### config.mk
export PLATFORM = asap7
export DESIGN_NAME = munch_vga_core
export DESIGN_NICKNAME = d
export VERILOG_FILES = /design/src/rtl/munch_pkg.sv /design/src/rtl/munch_raster_timing.sv /design/src/rtl/munch_vga_core.sv
export SDC_FILE = /design/constraint.sdc
export NUM_CORES = 1
export LEC_CHECK = 0
export BUFFER_PORTS_ARGS = -buffer_cell BUFx2_ASAP7_75t_R
export CAP_MARGIN = 40
export CORE_ASPECT_RATIO = 1.75
export CORE_MARGIN = 2
export CORE_UTILIZATION = 40
export CORNER = BC
export CTS_CLUSTER_DIAMETER = 5
export DETAILED_ROUTE_END_ITERATION = 16
export GPL_TIMING_DRIVEN = 0
export SKIP_CTS_REPAIR_TIMING = 1
export SYNTH_ARGS = -nofsm -noshare
export SYNTH_HDL_FRONTEND = slang
export SYNTH_SLANG_ARGS = --single-unit
### constraint.sdc
# times in ps, capacitances in fF
create_clock -name clk -period 810 [get_ports clk]
set_clock_uncertainty 10 [all_clocks]
set_input_delay 40.5 -clock clk [delete_from_list [all_inputs] [get_ports clk]]
set_output_delay 40.5 -clock clk [all_outputs]
set_load 1 [all_outputs]
### src/rtl/munch_pkg.sv
// munch_pkg: shared definitions for the munching-squares video engine.
//   - mode_e       : pattern select encoding (XOR / AND / ADD / XOR band)
//   - PALETTE      : 8-entry {R,G,B} colour table, 1 bit per channel,
//                    used only when MUNCH_PALETTE_EN is defined
//   - total_count(): sums the four segments of a raster axis
package munch_pkg;

    typedef enum logic [1:0] {
        MODE_XOR  = 2'd0,
        MODE_AND  = 2'd1,
        MODE_ADD  = 2'd2,
        MODE_BAND = 2'd3
    } mode_e;

    // Index 0 is the rightmost entry. Every entry is non-black so a lit pixel
    // is always distinguishable from an unlit one.
    localparam logic [7:0][2:0] PALETTE = {
        3'b111, 3'b101, 3'b001, 3'b011,   // 7..4: white, magenta, blue, cyan
        3'b010, 3'b110, 3'b100, 3'b111    // 3..0: green, yellow, red, white
    };

    function automatic int total_count(input int active, input int fp,
                                       input int sync, input int bp);
        return active + fp + sync + bp;
    endfunction

endpackage

### src/rtl/munch_raster_timing.sv
// munch_raster_timing: free-running h/v raster counters and their decode.
// Ports:
//   clk_i, rst_n_i      pixel clock, async active-low reset
//   ena_i               low holds both counters
//   h_cnt_o, v_cnt_o    current raster position
//   vis_o               position is inside the visible window
//   hsync_o, vsync_o    active-low sync decode of the current position
//   frame_start_o       position is (0,0)
//   frame_end_o         position is the last clock of the frame
// All outputs are combinational from the counter registers; the core
// registers them so everything leaves the engine with the same latency.
module munch_raster_timing
    import munch_pkg::*;
#(
    parameter int H_ACTIVE = 640,
    parameter int H_FP     = 16,
    parameter int H_SYNC   = 96,
    parameter int H_BP     = 48,
    parameter int V_ACTIVE = 480,
    parameter int V_FP     = 10,
    parameter int V_SYNC   = 2,
    parameter int V_BP     = 33,
    localparam int H_TOTAL = total_count(H_ACTIVE, H_FP, H_SYNC, H_BP),
    localparam int V_TOTAL = total_count(V_ACTIVE, V_FP, V_SYNC, V_BP),
    localparam int HW      = $clog2(H_TOTAL),
    localparam int VW      = $clog2(V_TOTAL)
) (
    input  logic          clk_i,
    input  logic          rst_n_i,
    input  logic          ena_i,
    output logic [HW-1:0] h_cnt_o,
    output logic [VW-1:0] v_cnt_o,
    output logic          vis_o,
    output logic          hsync_o,
    output logic          vsync_o,
    output logic          frame_start_o,
    output logic          frame_end_o
);

    // Decode bounds compared at 32 bits so an edge that equals 2^HW
    // (zero back porch) does not truncate to zero.
    localparam logic [31:0] HS_LO = 32'(H_ACTIVE + H_FP);
    localparam logic [31:0] HS_HI = 32'(H_ACTIVE + H_FP + H_SYNC);
    localparam logic [31:0] VS_LO = 32'(V_ACTIVE + V_FP);
    localparam logic [31:0] VS_HI = 32'(V_ACTIVE + V_FP + V_SYNC);

    logic [HW-1:0] h_q, h_d;
    logic [VW-1:0] v_q, v_d;
    logic          h_last, v_last;

    always_comb begin
        h_last = (h_q == HW'(H_TOTAL - 1));
        v_last = (v_q == VW'(V_TOTAL - 1));
        h_d    = h_q;
        v_d    = v_q;
        if (ena_i) begin
            h_d = h_last ? '0 : h_q + 1'b1;
            if (h_last) v_d = v_last ? '0 : v_q + 1'b1;
        end
    end

    always_ff @(posedge clk_i or negedge rst_n_i) begin
        if (!rst_n_i) begin
            h_q <= '0;
            v_q <= '0;
        end else begin
            h_q <= h_d;
            v_q <= v_d;
        end
    end

    assign h_cnt_o       = h_q;
    assign v_cnt_o       = v_q;
    assign vis_o         = (32'(h_q) < 32'(H_ACTIVE)) && (32'(v_q) < 32'(V_ACTIVE));
    assign hsync_o       = !((32'(h_q) >= HS_LO) && (32'(h_q) < HS_HI));
    assign vsync_o       = !((32'(v_q) >= VS_LO) && (32'(v_q) < VS_HI));
    assign frame_start_o = (h_q == '0) && (v_q == '0);
    assign frame_end_o   = h_last && v_last;

endmodule

### src/rtl/munch_vga_core.sv
// munch_vga_core: munching-squares pattern generator with VGA-style timing.
// Ports:
//   clk, rst_n        pixel clock, async active-low reset
//   ena               low freezes counters, t and latched mode; outputs blank
//   mode[1:0]         pattern select (see munch_pkg::mode_e)
//   speed[2:0]        t step per frame minus one
//   hsync, vsync      active-low syncs
//   de                visible pixel
//   rgb               {R,G,B}, COLOR_BITS per channel
//   frame_tick        one-clock pulse aligned with pixel (0,0)
// Optional: define MUNCH_PALETTE_EN to colour lit pixels from munch_pkg::PALETTE
// instead of plain white.
// Every output is a register loaded from the counter position, so output for
// raster (h,v) appears one clock after the counters hold (h,v).
module munch_vga_core
    import munch_pkg::*;
#(
    parameter int H_ACTIVE   = 640,
    parameter int H_FP       = 16,
    parameter int H_SYNC     = 96,
    parameter int H_BP       = 48,
    parameter int V_ACTIVE   = 480,
    parameter int V_FP       = 10,
    parameter int V_SYNC     = 2,
    parameter int V_BP       = 33,
    parameter int COLOR_BITS = 2,
    parameter int T_BITS     = 8,
    parameter int SHIFT      = 0
) (
    input  logic                    clk,
    input  logic                    rst_n,
    input  logic                    ena,
    input  logic [1:0]              mode,
    input  logic [2:0]              speed,
    output logic                    hsync,
    output logic                    vsync,
    output logic                    de,
    output logic [3*COLOR_BITS-1:0] rgb,
    output logic                    frame_tick
);

    localparam int HW = $clog2(total_count(H_ACTIVE, H_FP, H_SYNC, H_BP));
    localparam int VW = $clog2(total_count(V_ACTIVE, V_FP, V_SYNC, V_BP));

    logic [HW-1:0] h_cnt;
    logic [VW-1:0] v_cnt;
    logic          vis, hs_n, vs_n, frame_start, frame_end;

    munch_raster_timing #(
        .H_ACTIVE(H_ACTIVE), .H_FP(H_FP), .H_SYNC(H_SYNC), .H_BP(H_BP),
        .V_ACTIVE(V_ACTIVE), .V_FP(V_FP), .V_SYNC(V_SYNC), .V_BP(V_BP)
    ) u_timing (
        .clk_i         (clk),
        .rst_n_i       (rst_n),
        .ena_i         (ena),
        .h_cnt_o       (h_cnt),
        .v_cnt_o       (v_cnt),
        .vis_o         (vis),
        .hsync_o       (hs_n),
        .vsync_o       (vs_n),
        .frame_start_o (frame_start),
        .frame_end_o   (frame_end)
    );

    mode_e                   mode_q, mode_d, mode_sel;
    logic [2:0]              speed_q, speed_d;
    logic [T_BITS-1:0]       t_q, t_d;
    logic [T_BITS-1:0]       x, y, pv;
    logic                    lit;
    logic [3*COLOR_BITS-1:0] pix;
    logic                    hsync_q, vsync_q, de_q, tick_q;
    logic                    hsync_d, vsync_d, de_d, tick_d;
    logic [3*COLOR_BITS-1:0] rgb_q, rgb_d;

    // Pixel (0,0) is computed on the same edge that latches mode, so it takes
    // the incoming mode directly; the whole frame then uses one mode.
    // t advances on the last clock of a frame, so t_q is already the new
    // frame's value when the raster reaches (0,0).
    always_comb begin
        mode_sel = frame_start ? mode_e'(mode) : mode_q;
        x        = T_BITS'(h_cnt >> SHIFT);
        y        = T_BITS'(v_cnt >> SHIFT);
        pv       = x ^ y;
        case (mode_sel)
            MODE_AND: pv = x & y;
            MODE_ADD: pv = x + y;
            default:  pv = x ^ y;
        endcase
        lit = (mode_sel == MODE_BAND) ? (t_q[T_BITS-1:2] == pv[T_BITS-1:2])
                                      : (pv < t_q);
    end

`ifdef MUNCH_PALETTE_EN
    logic [2:0] pal_idx, pal_rgb;
    assign pal_idx = t_q[T_BITS-1 -: 3] + pv[2:0];
    assign pal_rgb = PALETTE[pal_idx];
    assign pix     = lit ? {{COLOR_BITS{pal_rgb[2]}}, {COLOR_BITS{pal_rgb[1]}},
                            {COLOR_BITS{pal_rgb[0]}}} : '0;
`else
    assign pix     = {(3*COLOR_BITS){lit}};
`endif

    always_comb begin
        mode_d  = mode_q;
        speed_d = speed_q;
        t_d     = t_q;
        hsync_d = 1'b1;
        vsync_d = 1'b1;
        de_d    = 1'b0;
        rgb_d   = '0;
        tick_d  = 1'b0;
        if (ena) begin
            if (frame_start) begin
                mode_d  = mode_e'(mode);
                speed_d = speed;
            end
            if (frame_end) t_d = t_q + T_BITS'(speed_q) + T_BITS'(1);
            hsync_d = hs_n;
            vsync_d = vs_n;
            de_d    = vis;
            rgb_d   = vis ? pix : '0;
            tick_d  = frame_start;
        end
    end

    always_ff @(posedge clk or negedge rst_n) begin
        if (!rst_n) begin
            mode_q  <= MODE_XOR;
            speed_q <= '0;
            t_q     <= '0;
            hsync_q <= 1'b1;
            vsync_q <= 1'b1;
            de_q    <= 1'b0;
            rgb_q   <= '0;
            tick_q  <= 1'b0;
        end else begin
            mode_q  <= mode_d;
            speed_q <= speed_d;
            t_q     <= t_d;
            hsync_q <= hsync_d;
            vsync_q <= vsync_d;
            de_q    <= de_d;
            rgb_q   <= rgb_d;
            tick_q  <= tick_d;
        end
    end

    assign hsync      = hsync_q;
    assign vsync      = vsync_q;
    assign de         = de_q;
    assign rgb        = rgb_q;
    assign frame_tick = tick_q;

endmodule

Word level (Yosys, flattened, before mapping)
Cells that the tools add are included.

word-level totals
  bits in latches = 0
  memory bits (read-only) = 0
  bits of input ports = 8
  output and inout port bits = 10
  bits in writable memories = 0
  flip-flop bits (word level) = 43
  word-level logic and storage cells = 53
  memories kept = 0

cells by class
  equality and inequality tests = 6
  shift operators = 0
  multiplexer cells = 11
  bitwise operators = 2
  reduce and logical (&&, ||, !) cells = 12
  $add $sub $neg = 5
  order comparisons = 7
  multipliers = 0
  div/mod/pow operators = 0

operators by type and width
  kind                                                          number
  adder 10 x 1 -> 10 bit (second input constant)                2
  equality test 10 bit (second input constant)                  2
  zero test 10 bit                                              2
  less-than comparator 10 bit (second input constant)           2
  less-than comparator 10 x 9 -> 1 bit (second input constant)  2
  two-way mux 10 bit                                            2
  one-hot mux 8 bit (2 select lines)                            1
  two-way mux 6 bit                                             2
  >= comparator 10 bit (second input constant)                  1
  >= comparator 10 x 9 -> 1 bit (second input constant)         1
  adder 8 x 1 -> 8 bit (second input constant)                  1
  adder 8 x 3 -> 8 bit                                          1
  adder 8 bit                                                   1
  AND 8 bit                                                     1
  less-than comparator 8 bit                                    1
  XOR 8 bit                                                     1
  equality test 6 bit                                           1
  AND reduction 2 bit                                           3
  logical AND 1 bit                                             5
  two-way mux 1 bit                                             5
  equality test 2 bit (second input constant)                   2
  equality test 2 x 1 -> 1 bit (second input constant)          1
  zero test 1 bit                                               2
  two-way mux 2 bit                                             1

Depth between registers and ports, before layout
Gate-level depths: netlist (run 1).

  depth after elaboration = 9
  mapped depth = 13
  mapped depth without buffers = 11

By module
A second synthesis (run 1) with hierarchy kept.

second synthesis, totals
  cell total of the unflattened synthesis = 305
  area, all modules = 41.874 um2

by module, submodules not included
  module               seq. area each (um2)  area an instance (um2)  cells each  times used
  munch_vga_core       6.823                 24.057                  180         1
  munch_raster_timing  7.582                 17.817                  125         1

Worst setup path before layout (run 1)
No wires, ideal clock.

  kind = register to register
  start = register u_timing.h_q[1] (netlist: u_timing.h_cnt_o[1])
  end = register u_timing.v_q[8] (netlist: u_timing.v_cnt_o[8])
  path slack = 482.5 ps
  clock period less this slack = 327.5 ps
  library setup time = 14.7 ps
  data required time = 785.3 ps
  arrival = 302.8 ps
  stages on the path, launching flop included = 12
  buffers on the path = 2
  cell sequence = DFFASRHQNx1 BUFx6f OR3x1 OR2x2 OR3x1 BUFx6f OR3x1 OR2x2 OR3x1 OR3x2 OR4x1 XOR2x2

between the ends
  word-level cells in the longest chain between the ends = 2

RTL lines
  element                               line                       RTL
  from (decl)                           munch_raster_timing.sv:47  logic [HW-1:0] h_q, h_d;
  from (signal assigned)                munch_raster_timing.sv:64  h_q <= '0;
  from (signal assigned)                munch_raster_timing.sv:67  h_q <= h_d;
  equality test 10 bit                  munch_raster_timing.sv:52  h_last = (h_q == HW'(H_TOTAL - 1));
  AND reduction 2 bit (no source line)  --
  to (signal assigned)                  munch_raster_timing.sv:68  v_q <= v_d;
  to (decl)                             munch_raster_timing.sv:48  logic [VW-1:0] v_q, v_d;

Every way passes these cells.
A chain may end at the register's enable or synchronous reset.

Worst setup path after layout (run 1)
Same ends and word-level chain as after synthesis.

==> results_dict.tcl, run 1 <==
set metrics [dict create \
    setup_viol 0 \
    endpoint "u_timing.v_cnt_o[8]" \
    p_switching_mw 0.1033 \
    area_growth_pct 15.68 \
    postSynthCellCount 323 \
    r2r-start "u_timing.h_cnt_o[1]" \
    io_pins 18 \
    clock.fmax_mhz 2830 \
    gr-total-overflow 0 \
    setup-tns-final_ps 0 \
    drc 0 \
    synth_xor_xnor_area_share 0.09849 \
    cts_root_buffer "BUFx4" \
    synth-compound-area-share 0.1338 \
    drive_gt1_frac 0.3608 \
    dp_worst_setup_slack_ps 449.0 \
    path_buf_inv 2 \
    power_density_nw_per_um2 5359 \
    cp.required_ps 830 \
    fin_crit_sh 0.4362 \
    vias 2885 \
    fin_nets 397 \
    setup_ws_ps 456.7 \
    crit_start "u_timing.h_cnt_o[1]" \
    grt_pass1_vias 2787 \
    peakVddDrop_v 0.001287 \
    r2r_end "u_timing.v_cnt_o[8]" \
    drt_iter0_drc 46 \
    crit_fanout 9 \
    die_x_um 11.79 \
    grt_pass1_wl_um 1329 \
    path_depth 11 \
    hp-class "input pin to flop" \
    viasPerCell 5.936 \
    n_antenna_cell 0 \
    wl_per_cell_um 1.663 \
    seqPwrFrac 0.296 \
    cts_tree "done" \
    portBuffers 17 \
    yosys_warnings 1 \
    intPower_mw 0.1601 \
    combPwrFrac 0.541 \
    clk_latency_ps 42 \
    cts.clk_slew.worst_paths_ps 18 \
    wl_um 808 \
    ff2ff_path_depth 11 \
    ys_ff_latch 38 \
    swShare 0.3920 \
    critPathArrivalTime_ps 373 \
    synth_comb_area_leader "simple AND/OR/NAND/NOR gates" \
    cp_cell_sequence "BUFx6f, OR3x1, OR2x2, OR3x1, BUFx6f, OR3x1, OR2x2, OR3x1, OR3x2, OR4x1, XOR2x2" \
    ys_types 39 \
    clk_path_buf_depth 2 \
    cp-end-kind "flop" \
    path_class "flop to flop" \
    gp_congestion 0.5275 \
    worstSetupStartpointType "flop" \
    finalHoldViolCount 0 \
    worst_slew_pin_slew_ps 127.3 \
    grt_max_degree 39 \
    synth_fa_ha_area_frac 0.03123 \
    n_fill_cell 569 \
    cap_violations 0 \
    dp.cells 475 \
    p_leak_nw 27.42 \
    fin_cells 486 \
    groute.usage.overall 0.04944 \
    die_h_um 17.63 \
    cp_slowest_cell "DFFASRHQNx1" \
    cp_top_family "simple AND/OR/NAND/NOR gates" \
    rows 49 \
    slew_viol_final 0 \
    cp_slowest_stage_delay_ps 44 \
    htreeDepth 2 \
    cts_sinks 38 \
    first_pass_iters 2 \
    power.clock.fraction 0.164 \
    ant_nets 0 \
    rrSetupSlack_ps 457 \
    start_util 0.4159 \
    dieArea_um2 207.9 \
    period_needed_ps 353.3 \
    hold_ws_ps 3.834 \
    cpMostUsedCell "OR3x1" \
    syn-cell-area_um2 42.49 \
    syn_area_per_cell_um2 0.1315 \
    dp_hpwl_um 651.6 \
    core_region_area_um2 102.2 \
    seq_area_frac_synth 0.3391 \
    relSlewSlack 0.6023 \
    synth-simple-area-share 0.3082 \
    numCtsBuffers 5 \
    rsz0062_at_grt "false" \
    status "finished clean" \
]
## metal layers
metal	track usage	share of wire	routed length, um
M2	0.08618	0.34	271
M3	0.1227	0.59	478
M4	0.01185	0.051	41
M5	0.01425	0.021	17
M6	0	0	0
M7	0	0	0
## cells in the mapped netlist (all sizes together)
master / count / share of area
AND2: 16 / 0.033
AND3: 19 / 0.039
AND4: 11 / 0.026
AND5: 1 / 0.0027
AO21: 8 / 0.017
AO211: 2 / 0.011
AO221: 2 / 0.0069
AO32: 1 / 0.0027
AOI21: 6 / 0.016
AOI211: 3 / 0.012
BUF: 24 / 0.048
DFFASRHQN: 38 / 0.34
FA: 2 / 0.0096
INV: 39 / 0.040
MAJ: 7 / 0.022
NAND2: 16 / 0.034
NAND3: 5 / 0.019
NOR2: 16 / 0.033
NOR3: 1 / 0.0038
OA21: 12 / 0.029
OA211: 5 / 0.014
OA22: 1 / 0.0034
OA31: 1 / 0.0051
OAI21: 6 / 0.016
OR2: 15 / 0.031
OR3: 26 / 0.054
OR4: 10 / 0.024
OR5: 3 / 0.0082
TIEHI: 1 / 0.0010
XNOR2: 14 / 0.053
XOR2: 12 / 0.045
## worst register-to-register path, stage by stage (launching register included)
cell	delay, ps
DFFASRHQNx1	44
BUFx6f	18
OR3x1	28
OR2x2	22
OR3x1	23
BUFx6f	16
OR3x1	30
OR2x2	25
OR3x1	29
OR3x2	36
OR4x1	33
XOR2x2	25
## sequential cells by signal, summed over array words and instances (netlist names)
register	cells
de	1
frame_tick	1
hsync	1
mode_q	2
rgb	1
speed_q	3
t_q	8
u_timing.h_cnt_o	10
u_timing.v_cnt_o	10
vsync	1
## worst min path at each step
stage	start	endpoint	slack [ps]	cells after the start
after CTS	speed[2]	speed_q[2]	-0.6	2
after detailed placement	t_q[2]	t_q[2]	42	2
after floorplan	rst_n	hsync	5	0
after global placement	t_q[2]	t_q[2]	41	2
final	mode[0]	mode_q[0]	4	2
after global routing	mode[0]	mode_q[0]	3	2
## metrics by stage
stage | util | area, um2 | total power [mW]
CTS | 0.4790 | 48.93 | 0.2641
detailed placement | 0.4718 | 48.20 | 0.2214
floorplan | - | 44.10 | 0.2048
global route | 0.4811 | 49.15 | 0.2737
global placement | 0.4718 | 48.20 | 0.2200
finish | 0.4811 | 49.15 | 0.2634
## placed cells by master (no fill, tap or decap), types with 2 or more instances in the layout
master and count:
DFFASRHQNx1 38, NOR2x1 16, OR2x2 15, OA21x2 12, AOI211x1 3, AND3x1 19
BUFx4f 2, BUFx3 3, AND4x1 11, AOI21x1 6, FAx1 2, BUFx4 5
NAND2x1 15, AO211x2 2, OAI21x1 6, TIEHIx1 38, BUFx2 39, XNOR2x2 13
OA211x2 5, OR5x1 3, AO21x1 7, INVx1 38, NAND3x1 5, AO221x1 2
BUFx6f 2, OR4x1 10, AND2x2 16, OR3x1 25, XOR2x2 12, MAJx2 7
## power by group through the flow
stage	logic, mW	clock network, mW	registers [mW]
5_1_grt	0.149	0.0463	0.0786
2_1_floorplan	0.127	0	0.0782
6_report	0.142	0.0431	0.0779
3_3_place_gp	0.141	0	0.0793
3_5_place_dp	0.142	0	0.0794
4_1_cts	0.142	0.0440	0.0779
## kinds of logic (layout without fill, tap and decap cells)
family	count (synthesis)	count (layout)
buffers and inverters	63	91
AOI/OAI and AO/OA	47	47
xor gates and xnor gates	26	26
adders and majority gates	9	9
DFF	38	38
other	1	38
and+or+nand+nor	139	139
## cell type report
class | count | area [um2] | area share
Tap cell | 98 | 2.858 | 0.05814
Buffer | 24 | 2.027 | 0.04123
Clock inverter | 1 | 0.07290 | 0.001483
Tie cell | 38 | 1.662 | 0.03382
Timing Repair Buffer | 20 | 1.458 | 0.02966
Inverter | 39 | 1.720 | 0.03500
Clock buffer | 7 | 0.6561 | 0.01335
Multi-Input combinational cell | 221 | 24.29 | 0.4942
Sequential cell | 38 | 14.41 | 0.2931
Power figures use the tool's default switching activity.
==> run 2: changes to the inputs <==
--- a/config.mk
+++ b/config.mk
@@ -5,6 +5,7 @@
 export SDC_FILE = /design/constraint.sdc
 export NUM_CORES = 1
 export LEC_CHECK = 0
+export ABC_AREA = 1
 export BUFFER_PORTS_ARGS = -buffer_cell BUFx2_ASAP7_75t_R
 export CAP_MARGIN = 40
 export CORE_ASPECT_RATIO = 1.75
==> constraint.sdc (replaced) <==
# times in ps, capacitances in fF
create_clock -name clk -period 330 [get_ports clk]
set_clock_uncertainty 10 [all_clocks]
set_input_delay 16.5 -clock clk [delete_from_list [all_inputs] [get_ports clk]]
set_output_delay 16.5 -clock clk [all_outputs]
set_load 1 [all_outputs]
==> run 2 against run 1 <==
  * The flow now finishes with violations (hold timing)
  * Synthesized cell count increased by 16%
  * Global-route usage is 0.10 points lower
  * Clock power grew to 3.2 times the previous value
  * Die area increased by 9.9%
  * First-iteration DRC count grew 65%
  * Synthesized area up 14%
  * Worst hold slack lost 4.5 ps
  * Sequential cell count unchanged
  * Power rose to 3.4 times the previous value
  * Combinational power grew to 4.1 times the previous value
  * Highest routed layer unchanged
==> results_dict.tcl, run 2 <==
set metrics [dict create \
    cpMostUsedCell "NAND2x1" \
    cp_top_family "simple AND/OR/NAND/NOR gates" \
    portBuffers 17 \
    synthArstFlopShare 1.000 \
    wl_um 878 \
    first_pass_iters 4 \
    postSynthCellCount 376 \
    grt_pass1_vias 2955 \
    synth_top_area_frac 0.2978 \
    crit_fanout 7 \
    ys_types 35 \
    cp.required_ps 350 \
    violations "hold timing" \
    yosys_warnings 1 \
    die_x_um 12.31 \
    final_common_cell "INVx1" \
    worst_slew_pin_slew_ps 112.9 \
    rows 53 \
    hp-class "input pin to async pin" \
    cp_slowest_stage_delay_ps 59 \
    ys_ff_latch 38 \
    area_growth_pct 17.30 \
    cts_sinks 38 \
    rsz0062_at_grt "true" \
    status "finished, violations left" \
    seq_area_frac_synth 0.2978 \
    grt_max_degree 39 \
    cts_tree "done" \
    peakVddDrop_v 0.004214 \
    layout_common_cells "INVx1, NOR2x1, DFFASRHQNx1, TIEHIx1" \
    core_region_area_um2 117.5 \
    clk_path_buf_depth 2 \
    yosysTopAreaCell "DFFASRHQNx1" \
    gr-total-overflow 0 \
    netlist_top_cells_area "DFFASRHQNx1, XOR2x2, NOR2x1, NAND2x1, INVx1" \
    n_antenna_cell 0 \
    cts.clk_slew.worst_paths_ps 19 \
    r2r-start "u_timing.h_cnt_o[9]" \
    drt_iter0_drc 76 \
    syn-cell-area_um2 48.38 \
    dieArea_um2 228.4 \
    start_util 0.4119 \
    groute.usage.overall 0.04839 \
    path_buf_inv 1 \
    crit_start "u_timing.h_cnt_o[9]" \
    worstSetupStartpointType "flop" \
    viasPerCell 5.409 \
    htreeDepth 2 \
    fin_cells 562 \
    power_density_nw_per_um2 15720 \
    dp_hpwl_um 731.6 \
    period_needed_ps 323.6 \
    gp_congestion 0.5408 \
    setup_viol 0 \
    p_leak_nw 33.36 \
    vias 3040 \
    cp-end-kind "flop" \
    wl_per_cell_um 1.562 \
    fin_nets 465 \
    syn_area_per_cell_um2 0.1287 \
    clk_latency_ps 43 \
    cap_violations 0 \
    ant_nets 0 \
    setup-tns-final_ps 0 \
    fin_crit_sh 0.9807 \
    drc 0 \
    critPathArrivalTime_ps 343 \
    grt_pass1_wl_um 1407 \
    cts_root_buffer "BUFx4" \
    die_h_um 18.55 \
    synth_top_flop_cell "DFFASRHQNx1" \
    cp_slowest_cell "DFFASRHQNx1" \
    dp.cells 536 \
    hold_ws_ps -0.6386 \
    finalHoldViolCount 2 \
    slew_viol_final 0 \
    synth_common_cells "INVx1, NOR2x1, DFFASRHQNx1" \
    drive_gt1_frac 0.3246 \
    clock.fmax_mhz 3090 \
    numCtsBuffers 5 \
    yosysMostFrequentCell "INVx1" \
    path_class "flop to flop" \
    io_pins 18 \
    cp_cell_sequence "NAND2x1, NOR2x2, NAND2x1, NOR2x2, AOI21x1, NOR2x2, XOR2x2, NAND2x1, INVx1, OAI21x1, NAND2x1, NOR2x1, AOI21x1, OAI21x1, AOI21x1" \
    finalPower_mw 0.8918 \
    relSlewSlack 0.6470 \
]
[run 2: cell types whose count changed after synthesis, moves of 8 or more]
cell | before | now
OR2x2 | 15 | 2
XOR2x2 | 12 | 28
NOR2x1 | 16 | 45
OR3x1 | 25 | 0
NOR2x2 | 0 | 9
AOI21x1 | 6 | 16
INVx1 | 38 | 66
OR4x1 | 10 | 1
OAI21x1 | 6 | 20
NAND2x1 | 15 | 35
AND4x1 | 11 | 3
NAND2x2 | 1 | 16
BUFx2 | 17 | 6
[run 2: layout make-up]
type | instances | area, um2
clock buffers | 7 | 0.9185
inverters | 68 | 3.018
fillers | 659 | 60.71
flip-flops and latches | 38 | 14.41
plain buffers | 18 | 1.983
multi-input cells | 251 | 28.94
well taps | 106 | 3.091
clock inverters | 1 | 0.08748
tie cells | 38 | 1.662
repair buffers | 35 | 2.639
[run 2: worst reg2reg max path: cells and delay by family (launching register included)]
| kind | cells | stage delay, ps |
|---|---|---|
| buffers and inverters | 1 | 10 |
| xor gates and xnor gates | 1 | 43 |
| AOI/OAI and AO/OA | 5 | 58 |
| DFF | 1 | 59 |
| and+or+nand+nor | 8 | 130 |
[run 2: per-stage QoR]
step | hold WS, ps | utilization | setup WS, ps | area [um2]
final | -0.6386 | 0.4831 | 6.363 | 56.75
after global placement | 21.36 | 0.4625 | 6.010 | 54.33
after global routing | 1.161 | 0.4831 | -7.199 | 56.75
after CTS | -25.96 | 0.4711 | -1.022 | 55.33
after detailed placement | 21.67 | 0.4625 | 2.559 | 54.33
after floorplan | -19.29 | - | 24.38 | 49.99
[run 2: kinds of logic (layout without fill, tap and decap cells)]
group           count (synthesis)  in the layout  share of synthesized area
buf+inv                        86            129                     0.1034
simple gates                  151            151                     0.3294
xor+xnor                       34             34                     0.1127
other cells                     1             38                  0.0009042
compound gates                 64             64                     0.1474
fa+ha+maj                       2              2                   0.008439
flops                          38             38                     0.2978
[run 2: power breakdown]
part           leakage (nW)  internal (mW)  switching [mW]  total, mW
logic                  28.2          0.263           0.318      0.580
clock network         0.826         0.0722          0.0637      0.136
registers              4.32          0.160          0.0159      0.176
[run 2: routing by layer]
metal	routed length, um	vias up	GRT usage
M7	0	-	0
M6	0	0	0
M5	28	0	0.01573
M4	35	17	0.008427
M3	545	77	0.1236
M2	268	1675	0.08139
M1	-	1271	-
[run 2: worst paths after layout]
path                              to  slack [ps]  cells after the start
max                           rgb[4]           6                     15
min                           rgb[4]        -0.6                      3
max reg2reg                   rgb[4]           6                     15
min reg2reg                   t_q[1]          38                      2
max in group asynchronous     t_q[2]         253                      4
min in group clk           mode_q[0]           1                      4
==> run 3: changes to the inputs <==
--- a/config.mk
+++ b/config.mk
@@ -5,7 +5,6 @@
 export SDC_FILE = /design/constraint.sdc
 export NUM_CORES = 1
 export LEC_CHECK = 0
-export ABC_AREA = 1
 export BUFFER_PORTS_ARGS = -buffer_cell BUFx2_ASAP7_75t_R
 export CAP_MARGIN = 40
 export CORE_ASPECT_RATIO = 1.75
==> run 3 against run 2 <==
  * The flow now finishes without violations
  * First-iteration DRC count is 6.6% lower
  * Utilization up 3.8 points
  * Sequential cell count stayed put
  * Global-route usage increased by 0.10 points
  * Via count up 1.9%
  * Cell count shrank 5.9%
  * Power is 23% lower
  * Maximum frequency down 0.71%
  * Sequential power up 9%
  * Die area is 9.0% lower
  * Register-to-register slack lost 2 ps
  * Worst setup slack got worse by 2.3 ps
  * Critical endpoint is now u_timing.v_cnt_o[8]
==> results_dict.tcl, run 3 (synthesized netlist as in run 1, its figures left out) <==
set metrics [dict create \
    status "finished clean" \
    cp.required_ps 350 \
    p_leak_nw 32.15 \
    relSlewSlack 0.6557 \
    viasPerCell 5.854 \
    gr-total-overflow 0 \
    rows 49 \
    fin_nets 440 \
    cap_violations 0 \
    grt_max_degree 39 \
    seqPwrFrac 0.279 \
    cts_sinks 38 \
    wl_per_cell_um 1.609 \
    cp-end-kind "flop" \
    core_region_area_um2 102.2 \
    worstSetupStartpointType "flop" \
    htreeDepth 2 \
    cp_cell_sequence "BUFx6f, OR3x1, OR2x2, OR3x1, BUFx6f, OR3x1, OR2x2, OR3x1, OR3x2, OR4x1, XOR2x2" \
    combPwrFrac 0.565 \
    hold_start "ena" \
    gp_congestion 0.5275 \
    vias 3097 \
    fin_crit_sh 0.9877 \
    critPathArrivalTime_ps 346 \
    ant_nets 0 \
    cpMostUsedCell "OR3x1" \
    peakVddDrop_v 0.003179 \
    dp_worst_setup_slack_ps -18.38 \
    intPower_mw 0.4224 \
    crit_start "u_timing.h_cnt_o[0]" \
    drive_gt1_frac 0.4385 \
    first_pass_iters 4 \
    post_dp_cell_area_um2 48.20 \
    path_class "flop to flop" \
    r2r_end "u_timing.v_cnt_o[8]" \
    cp_slowest_cell "DFFASRHQNx1" \
    grt_pass1_vias 2787 \
    worst_slew_pin_slew_ps 110.2 \
    setup-tns-final_ps 0 \
    ff2ff_path_depth 11 \
    cts.clk_slew.worst_paths_ps 18 \
    cp_slowest_stage_delay_ps 44 \
    io_pins 18 \
    endpoint "u_timing.v_cnt_o[8]" \
    layout_common_cells "BUFx2, INVx1, DFFASRHQNx1, TIEHIx1, BUFx3" \
    groute.usage.overall 0.04944 \
    drc 0 \
    final_area_um2 53.25 \
    grt_pass1_wl_um 1329 \
    die_x_um 11.79 \
    dieArea_um2 207.9 \
    r2r-start "u_timing.h_cnt_o[0]" \
    power_density_nw_per_um2 12840 \
    slew_viol_final 0 \
    n_antenna_cell 0 \
    clock.fmax_mhz 3068 \
    cts_tree "done" \
    drt_iter0_drc 71 \
    setup_viol 0 \
    path_buf_inv 2 \
    final_common_cell "BUFx2" \
    period_needed_ps 325.9 \
    clk_path_buf_depth 2 \
    crit_fanout 5 \
    wl_um 851 \
    cp_top_family "simple AND/OR/NAND/NOR gates" \
    portBuffers 17 \
    start_util 0.4159 \
    die_h_um 17.63 \
    dp_hpwl_um 651.6 \
    swShare 0.3821 \
    path_depth 11 \
    setup_ws_ps 4.064 \
    area_growth_pct 25.33 \
    cts_root_buffer "BUFx4" \
    clk_latency_ps 43 \
    rrSetupSlack_ps 4 \
    finalHoldViolCount 0 \
    hp-class "input pin to flop" \
    power.clock.fraction 0.156 \
    numCtsBuffers 5 \
    p_switching_mw 0.2612 \
]
-- run 3: worst min-delay path: stages --
cell and delay [ps]:
BUFx2 10, BUFx2 18, XNOR2x2 21
-- run 3: cell type report --
| class | instances | area [um2] |
|---|---|---|
| tie cells | 38 | 1.662 |
| well taps | 98 | 2.858 |
| clock buffers | 7 | 0.6561 |
| plain buffers | 24 | 2.202 |
| inverters | 39 | 1.720 |
| flip-flops and latches | 38 | 14.41 |
| fillers | 588 | 48.92 |
| multi-input cells | 221 | 24.60 |
| clock inverters | 1 | 0.07290 |
| repair buffers | 63 | 5.074 |
-- run 3: how the worst min path moves through the flow --
| stage | endpoint | slack (ps) | depth (start not counted) |
|---|---|---|---|
| after floorplan | hsync | -19 | 0 |
| after global placement | speed_q[2] | 23 | 2 |
| after detailed placement | speed_q[2] | 23 | 2 |
| after CTS | speed_q[2] | -25 | 2 |
| after global routing | u_timing.h_cnt_o[0] | -0.1 | 3 |
| final | u_timing.h_cnt_o[0] | 0.6 | 3 |
-- run 3: routing by layer --
layer / wire length, um / global-route usage / vias up
M1: - / - / 1251
M6: 0 / 0 / 0
M7: 0 / 0 / -
M4: 42 / 0.01185 / 14
M2: 277 / 0.08618 / 1743
M3: 510 / 0.1227 / 89
M5: 20 / 0.01425 / 0
-- run 3: metrics by stage --
step	util	std cells	hold WS, ps	power [mW]
after floorplan	-	360	-19.29	0.5027
after global placement	0.4718	475	22.88	0.5399
after detailed placement	0.4718	475	23.02	0.5433
after CTS	0.4790	483	-24.64	0.6482
after global routing	0.5212	529	-0.1205	0.7091
final	0.5212	529	0.5577	0.6836
-- run 3: power groups by stage --
stage	Combinational (mW)	Sequential (mW)	Clock [mW]
floorplan	0.311	0.192	0
global route	0.403	0.193	0.114
detailed placement	0.348	0.195	0
global placement	0.345	0.195	0
CTS	0.349	0.191	0.108
finish	0.386	0.191	0.106
